**src/rtl/sat_counter.sv**
```systemverilog
// -----------------------------------------------------------------------------
// sat_counter
// Saturating event counter used for the checker statistics.
// Ports:
//   clk    in  1       : rising-edge clock
//   reset  in  1       : synchronous active-high reset, highest priority
//   clear  in  1       : synchronous clear, wins over a same-cycle increment
//   inc    in  1       : count one event
//   value  out STAT_W  : registered count, holds at all-ones
// -----------------------------------------------------------------------------
module sat_counter #(
  parameter int STAT_W = 8
) (
  input  logic              clk,
  input  logic              reset,
  input  logic              clear,
  input  logic              inc,
  output logic [STAT_W-1:0] value
);

  // Count register: reset > clear > saturating increment.
  always_ff @(posedge clk) begin
    if (reset) begin
      value <= {STAT_W{1'b0}};
    end else if (clear) begin
      value <= {STAT_W{1'b0}};
    end else if (inc && (value != {STAT_W{1'b1}})) begin
      value <= value + STAT_W'(1'b1);
    end
  end

endmodule : sat_counter

```
**config.mk**
```make
export PLATFORM = asap7
export DESIGN_NAME = sat_counter
export DESIGN_NICKNAME = d
export VERILOG_FILES = /design/src/rtl/sat_counter.sv
export SDC_FILE = /design/constraint.sdc
export NUM_CORES = 1
export LEC_CHECK = 0
export ABC_AREA = 1
export BUFFER_PORTS_ARGS = -buffer_cell BUFx2_ASAP7_75t_R
export CORE_UTILIZATION = 50
export CORNER = TC
export DETAILED_ROUTE_END_ITERATION = 8
export GPL_TIMING_DRIVEN = 0
export HOLD_SLACK_MARGIN = 6.0
export PLACE_DENSITY = 0.77
export SKIP_CTS_REPAIR_TIMING = 1
export SLEW_MARGIN = 20
export SYNTH_ARGS = -nofsm -noshare
export SYNTH_HDL_FRONTEND = slang
export SYNTH_SLANG_ARGS = --single-unit
```
**constraint.sdc**
```tcl
# times in ps, capacitances in fF
create_clock -name clk -period 314 [get_ports clk]
set_input_delay 15.7 -clock clk [delete_from_list [all_inputs] [get_ports clk]]
set_output_delay 15.7 -clock clk [all_outputs]
set_load 5 [all_outputs]
```
==> results of run 1 <==
where the power goes:
part	total [mW]	switching, mW	internal (mW)
combinational	0.00548	0.00341	0.00207
clock	0.0198	0.0101	0.00977
sequential	0.0308	0.000200	0.0306
worst max-delay path, stage by stage, from the launching register on:
cell	delay, ps
DFFHQNx1	70
NOR2x1	33
AND2x4	30
NAND2x1	20
AO21x1	24
AND2x4	19
area by class of cell:
cell class	instances	area, sq um	area share (%)
multi-input combinational	43	5.03	51.0
sequential	8	2.33	23.7
tap	28	0.816	8.28
timing repair buffer	11	0.802	8.14
inverter	11	0.510	5.18
clock buffer	3	0.219	2.22
buffer	1	0.146	1.48
layout by cell type (no fill, tap or decap), drive strengths merged:
master  netlist  final
BUF           1     15
INV          11     11
NOR2         11     11
NAND2        10     10
DFFHQN        8      8
NOR3          4      4
OAI21         4      4
AO21          3      3
AOI21         3      3
AND2          3      3
OA21          2      2
AND3          1      1
OA211         1      1
OR4           1      1
layer usage:
layer  track usage, %  wire [um]  share of wire, %  vias up
M1                  -          -                 -      226
M2               8.89         45                38      284
M3               8.78         54                45       27
M4               2.53         12                10       10
M5               3.23          8               6.7        0
M6                  0          0                 0        0
M7                  0          0                 0        -
synth_stat cells, types with 2 or more instances:
library cell / count
NOR3x1: 4
DFFHQNx1: 8
OAI21x1: 4
NOR2x2: 6
NOR2x1: 5
INVx2: 2
AO21x1: 3
OA21x2: 2
AND2x4: 2
NAND2x1: 8
INVx1: 9
AOI21x1: 3
NAND2x2: 2
logic make-up after synthesis:
logic type,after synthesis,synth area share (%)
simple gates,30,45.3
flops,8,29.1
compound gates,13,17.5
buf+inv,12,8.18
path summary, 6_finish.rpt:
| kind | startpoint | endpoint | slack (ps) | cells after the start |
|---|---|---|---|---|
| worst max-delay path | value[3] | value[2] | 107 | 5 |
| worst min register to register | value[7] | value[7] | 65 | 1 |
| worst max register to register | value[3] | value[2] | 107 | 5 |
| worst min-delay path | inc | value[0] | 8 | 3 |
==> results.json, run 1 <==
{
  "status": "finished clean",
  "fin_tns_setup_ps": 0,
  "h-tree-depth": 1,
  "final_core_util_pct": 66.1,
  "drv_slew": 0,
  "vdd_ir_drop_max_v": 0.00127,
  "hold_slack_ps": 8.07,
  "syn2layout_area_growth_pct": 22.9,
  "critical_path_required_ps": 342,
  "die-area_sq_um": 36.0,
  "initial_utilization_pct": 53.8,
  "syn_area_sq_um": 8.02,
  "final_area_sq_um": 9.86,
  "cts_made_buffers": 3,
  "grt_usage_pct": 4.73,
  "slew-limit-headroom_pct": 81.1,
  "arrival_ps": 235,
  "rsz0062_at_grt": "false",
  "wirelength_um": 120,
  "cp-start-kind": "flop",
  "antenna-diode-count": 0,
  "first_iter_violations": 0,
  "dp.cells": 102,
  "drt-vias-per-instance": 5.21,
  "synth_top_cell_by_area": "DFFHQNx1",
  "syn_area_per_cell_sq_um": 0.127,
  "postRouteAntennaNets": 0,
  "maxCapViolCount": 0,
  "synth_fp_nets": 67,
  "final.min_clock_period_ps": 207,
  "firstDrtPassIters": 1,
  "gp_congestion": 0.476,
  "cts_root_buf": "BUFx2",
  "clk_path_buf_depth": 2,
  "core_sq_um": 14.9,
  "top_register": "value",
  "finalSetupViolations": 0,
  "num_io_pins": 12,
  "power_density_nw_per_um2": 5690,
  "fin_nets": 83,
  "gr-total-overflow": 0,
  "post_dp_cell_area_sq_um": 9.64,
  "synth-warning-count": 1,
  "crit_fanout": 4,
  "routedWlPerCell_um": 1.14,
  "finalCritPeriodShare_pct": 65.8,
  "power_leakage_nw": 8.38,
  "numPortBuffers": 11,
  "clock_latency_ps": 37,
  "drive_above_1_share_pct": 41.6,
  "critPathKind": "reg2reg",
  "synthCells": 63,
  "final_cells": 105,
  "synth_flop_cell": "DFFHQNx1",
  "clkTransAtPathRegs_ps": 16,
  "vias": 547,
  "grt_pass1_wl_um": 212,
  "grt_pass1_vias": 555,
  "setup_ws_ps": 107,
  "pre_cts_slack_ps": 104,
  "finalHoldViolCount": 0,
  "cts_sinks": 8,
  "die-width_um": 6.00,
  "ys_types": 18,
  "skew_ps": 2.12,
  "synth-seq-cells": 8,
  "synthArstFlopShare_pct": 0,
  "power.total_uw": 56.1,
  "endpoint_kind": "flop",
  "grt_max_degree": 7,
  "fillerInstances": 93,
  "clock.fmax_mhz": 4840,
  "tightest_slew_ps": 60.6,
  "dp.final_hpwl_um": 101,
  "cts_tree": "done",
  "yosysSeqAreaShare_pct": 29.1,
  "largest_reg_flops": 8,
  "top_regs": "value (8)",
  "die_y_um": 6.00,
  "hold_class": "in2reg",
  "netlist_top_cells_area": "DFFHQNx1 29%, NOR2x2 11%, NAND2x1 8.7%, NOR3x1 8.0%, OAI21x1 5.8%",
  "drcViolationCount": 0,
  "synth_top_area_share_pct": 29.1,
  "rows": 14
}
No activity file was read; power rests on OpenSTA's default activity.
==> run 2, diff against run 1 <==
- CORE_UTILIZATION: 50 -> 48
- PLACE_DENSITY: 0.77 -> 0.78
- clock period: 314 -> 170 ps (I/O delays scaled with it)
==> run 2 against run 1 <==
The flow now finishes with violations (negative setup slack). Worst hold slack improved by 5.7 ps. Sequential share of layout area decreased by 2.4 points. Largest cell class unchanged. Highest routed layer unchanged. Design area increased by 12%.
==> results.json, run 2 (synthesis gave the netlist of run 1 again) <==
{
  "dp.final_hpwl_um": 99.4,
  "numPortBuffers": 11,
  "reg2reg_from": "value[4]",
  "cts_root_buf": "BUFx2",
  "min-delay-start": "clear",
  "final_cell_mix": "11 x BUFx2, 7 x NOR2x2, 7 x NAND2x1, 7 x DFFHQNx1",
  "r2r_cells": 6,
  "status": "complete, but fails checks",
  "clock_power_share_pct": 34.9,
  "fillerInstances": 88,
  "maxCapViolCount": 0,
  "critPathKind": "reg2reg",
  "rsz0062_at_grt": "true",
  "grt_max_degree": 7,
  "critPathMostFrequentCell": "NOR2x2",
  "arrival_ps": 219,
  "clk_path_buf_depth": 2,
  "core_sq_um": 15.3,
  "min_to": "value[0]",
  "syn2layout_area_growth_pct": 37.5,
  "finalSetupViolations": 8,
  "post_dp_cell_area_sq_um": 9.70,
  "cts_made_buffers": 3,
  "antenna-diode-count": 0,
  "final.min_clock_period_ps": 194,
  "skew_ps": 2.13,
  "violations": "negative setup slack",
  "gr-total-overflow": 0,
  "tightest_slew_ps": 59.9,
  "critPathMaxStageDelay_ps": 65,
  "critPathSlowestCell": "DFFHQNx1",
  "slew-limit-headroom_pct": 81.3,
  "worstHoldPathCells": 4,
  "internal-power_uw": 80.0,
  "top_register": "value",
  "gp_congestion": 0.478,
  "cts_sinks": 8,
  "path_cells": "NOR2x1 > NAND2x2 > NOR2x2 > OAI21x1 > NAND2x1 > NOR2x2",
  "initial_utilization_pct": 52.4,
  "clock_latency_ps": 38,
  "p_sw_share_pct": 24.6,
  "routedWlPerCell_um": 1.13,
  "postRouteAntennaNets": 0,
  "power_frac_comb_pct": 11.5,
  "crit_fanout": 4,
  "hold_class": "in2reg",
  "die-area_sq_um": 37.1,
  "firstDrtPassIters": 2,
  "power_density_nw_per_um2": 9620,
  "endpoint_kind": "flop",
  "largest_reg_flops": 8,
  "grt_pass1_vias": 526,
  "critical_path_required_ps": 195,
  "rows": 14,
  "drcViolationCount": 0,
  "die-width_um": 6.09,
  "vias": 555,
  "grt_usage_pct": 4.82,
  "final_area_sq_um": 11.0,
  "wirelength_um": 126,
  "grt_pass1_wl_um": 215,
  "critical_path_buf_inv_count": 0,
  "num_io_pins": 12,
  "regToRegSetupSlack_ps": -24,
  "multi_input_area_sq_um": 5.15,
  "clkTransAtPathRegs_ps": 16,
  "power_leakage_nw": 11.2,
  "first_iter_violations": 10,
  "setup_ws_ps": -23.8,
  "clock.fmax_mhz": 5160,
  "drive_above_1_share_pct": 53.6,
  "top_regs": "value (8)",
  "h-tree-depth": 1,
  "pre_cts_slack_ps": -39.2,
  "vdd_ir_drop_max_v": 0.00262,
  "cp_top_family": "simple AND/OR/NAND/NOR gates",
  "cts_tree": "done",
  "crit_start": "value[4]",
  "finalCritPeriodShare_pct": 114,
  "ff_latch_area_sq_um": 2.35,
  "drt-vias-per-instance": 4.96,
  "fin_nets": 90,
  "cp-start-kind": "flop",
  "drv_slew": 0,
  "r2r-end": "value[3]",
  "final_common_cell": "BUFx2",
  "finalHoldViolCount": 0,
  "die_y_um": 6.09,
  "p_sw_uw": 26.0,
  "power.share.sequential_pct": 53.6
}
==> run 2: changes by cell type in the layout (fill, tap and decap cells not counted), moves of 3 or more <==
cell	before	now
BUFx6f	1	6
INVx1	9	6
BUFx3	0	5
BUFx2	14	11
INVx3	0	3
==> run 2: power groups by stage <==
stage          combinational [mW]  clock (mW)  sequential, mW
2_1_floorplan             0.00717           0          0.0586
3_3_place_gp               0.0100           0          0.0586
3_5_place_dp               0.0101           0          0.0586
4_1_cts                    0.0101      0.0375          0.0568
5_1_grt                    0.0127      0.0401          0.0567
6_report                   0.0122      0.0370          0.0568
==> run 2: final cells by class <==
| cell class | count | share of cell area (%) |
|---|---|---|
| tap | 28 | 7.41 |
| multi-input combinational | 43 | 46.7 |
| timing repair buffer | 18 | 15.9 |
| buffer | 1 | 1.32 |
| sequential | 8 | 21.3 |
| clock buffer | 3 | 1.98 |
| inverter | 11 | 5.42 |
==> run 2: worst max path at each step <==
| stage | end | cells after the start | slack (ps) |
|---|---|---|---|
| after CTS | value[6] | 6 | -35 |
| after detailed placement | value[3] | 6 | -39 |
| after global placement | value[3] | 6 | -37 |
| after floorplan | value[6] | 6 | -30 |
| after global routing | value[3] | 6 | -30 |
| final | value[3] | 6 | -24 |
==> run 2: per-stage QoR <==
step                utilization [%]  total power, mW  TNS, ps  cells  hold WS (ps)
CTS                            64.8            0.104     -209    105        -0.136
global placement               63.3           0.0686     -218    102          41.9
finish                         72.0            0.106     -109    112          13.8
detailed placement             63.3           0.0687     -233    102          42.1
floorplan                         -           0.0658     -163     63          13.5
global route                   72.0            0.110     -165    112          14.9
==> run 2: worst reg2reg max path: cells and delay by family (launching register included) <==
| kind | cells | stage delay [ps] |
|---|---|---|
| AOI/OAI and AO/OA | 1 | 16 |
| and+or+nand+nor | 5 | 100 |
| DFF | 1 | 65 |
==> run 2: layer usage <==
layer | up-vias | part of all wire (%) | global-route usage [%] | routed length (um)
M3 | 21 | 48 | 8.52 | 60
M5 | 0 | 4.8 | 3.03 | 6
M7 | - | 0 | 0 | 0
M6 | 0 | 0 | 0 | 0
M2 | 283 | 40 | 9.77 | 50
M4 | 11 | 7.1 | 2.60 | 9
M1 | 240 | - | - | -
==> run 3, diff against run 2 <==
- CORE_MARGIN: unset -> 1
- SETUP_SLACK_MARGIN: unset -> 20.0
==> run 3 against run 2 <==
The run still ends with negative setup slack unresolved. Global-route usage did not move. Clock power rose by 1%. Utilization grew 4.0 points. Sequential share of layout area shrank 1.1 points. Final cell count is 4.5% higher. Setup slack gained 1.5 ps. Clock skew decreased by 0.43 ps. Non-clock buffer count rose by 5. Power is 0.95% higher. Combinational power is 4% higher. Largest power group unchanged.
==> results.json, run 3 (synthesis gave the netlist of run 1 again) <==
{
  "status": "complete, but fails checks",
  "drcViolationCount": 0,
  "clock.fmax_mhz": 5200,
  "m3WireLength_um": 66,
  "arrival_ps": 218,
  "grt_usage_pct": 4.82,
  "tightest_slew_ps": 60.4,
  "cts_made_buffers": 3,
  "regToRegSetupSlack_ps": -22,
  "rows": 14,
  "wl_m4_um": 9,
  "firstDrtPassIters": 2,
  "postRouteAntennaNets": 0,
  "vdd_ir_drop_max_v": 0.00302,
  "power_leakage_nw": 12.9,
  "wirelength_um": 134,
  "h-tree-depth": 1,
  "vias": 594,
  "clk_path_buf_depth": 2,
  "critical_path_required_ps": 196,
  "wl_m2_um": 51,
  "die-area_sq_um": 37.1,
  "rsz0062_at_grt": "true",
  "top_register": "value",
  "routedWlPerCell_um": 1.15,
  "finalSetupViolations": 8,
  "dr.max_layer_used": "M5",
  "cp-start-kind": "flop",
  "cts_sinks": 8,
  "final_common_cell": "BUFx3",
  "final_cell_mix": "12 x BUFx3, 8 x BUFx6f",
  "final_cells": 117,
  "slew-limit-headroom_pct": 81.1,
  "numPortBuffers": 11,
  "initial_utilization_pct": 52.4,
  "endpoint_kind": "flop",
  "clkTransAtPathRegs_ps": 16,
  "grt_pass1_vias": 526,
  "hold_slack_ps": 13.4,
  "die-width_um": 6.09,
  "grt_pass1_wl_um": 215,
  "first_iter_violations": 6,
  "fin_nets": 95,
  "post_dp_cell_area_sq_um": 9.70,
  "dp.final_hpwl_um": 99.4,
  "critPathKind": "reg2reg",
  "setup_ws_ps": -22.3,
  "drive_above_1_share_pct": 56.2,
  "finalCritPeriodShare_pct": 113,
  "core_sq_um": 15.3,
  "fillerInstances": 81,
  "hold_class": "in2reg",
  "fin_tns_setup_ps": -110,
  "final_area_sq_um": 11.6,
  "violations": "negative setup slack",
  "grt_max_degree": 7,
  "dp.cells": 102,
  "finalHoldViolCount": 0,
  "crit_fanout": 4,
  "die_y_um": 6.09,
  "final.min_clock_period_ps": 192,
  "syn2layout_area_growth_pct": 45.1,
  "maxCapViolCount": 0,
  "power_density_nw_per_um2": 9200,
  "drt-vias-per-instance": 5.08,
  "cts_root_buf": "BUFx2",
  "num_io_pins": 12,
  "antenna-diode-count": 0,
  "clock_latency_ps": 38,
  "skew_ps": 1.70,
  "top_regs": "value (8)",
  "largest_reg_flops": 8,
  "gp_congestion": 0.478,
  "gr-total-overflow": 0,
  "cts_tree": "done",
  "drv_slew": 0,
  "pre_cts_slack_ps": -39.2
}
## run 3: final cells by class
class / instances / area [sq um] / area share [%]
plain buffers: 1 / 0.146 / 1.25
clock buffers: 3 / 0.219 / 1.88
inverters: 11 / 0.598 / 5.14
multi-input cells: 43 / 5.15 / 44.2
flip-flops and latches: 8 / 2.35 / 20.2
well taps: 28 / 0.816 / 7.02
repair buffers: 23 / 2.36 / 20.3
## run 3: worst max-delay path: stages (launching register included)
cell,delay (ps)
DFFHQNx1,64
NOR2x1,27
NAND2x2,25
NOR2x2,19
OAI21x1,16
NAND2x1,16
NOR2x2,11
## run 3: through the flow
step	util [%]	power, mW
after floorplan	-	0.0658
after global placement	63.3	0.0686
after detailed placement	63.3	0.0687
after CTS	64.8	0.104
after global routing	76.0	0.110
final	76.0	0.107
## run 3: report_power, final
group | switching (mW) | internal (mW)
Combinational | 0.00686 | 0.00583
Sequential | 0.000350 | 0.0564
Clock | 0.0194 | 0.0181
## run 3: worst paths after layout
| path | from | endpoint | depth (start not counted) |
|---|---|---|---|
| max reg2reg | value[4] | value[3] | 6 |
| min | clear | value[0] | 4 |
| min reg2reg | value[7] | value[7] | 1 |
| max | value[4] | value[3] | 6 |
## run 3: layer usage
metal | GRT usage, % | vias to the layer above
M1 | - | 250
M2 | 9.77 | 312
M3 | 8.52 | 21
M4 | 2.60 | 11
M5 | 3.03 | 0
M6 | 0 | 0
M7 | 0 | -
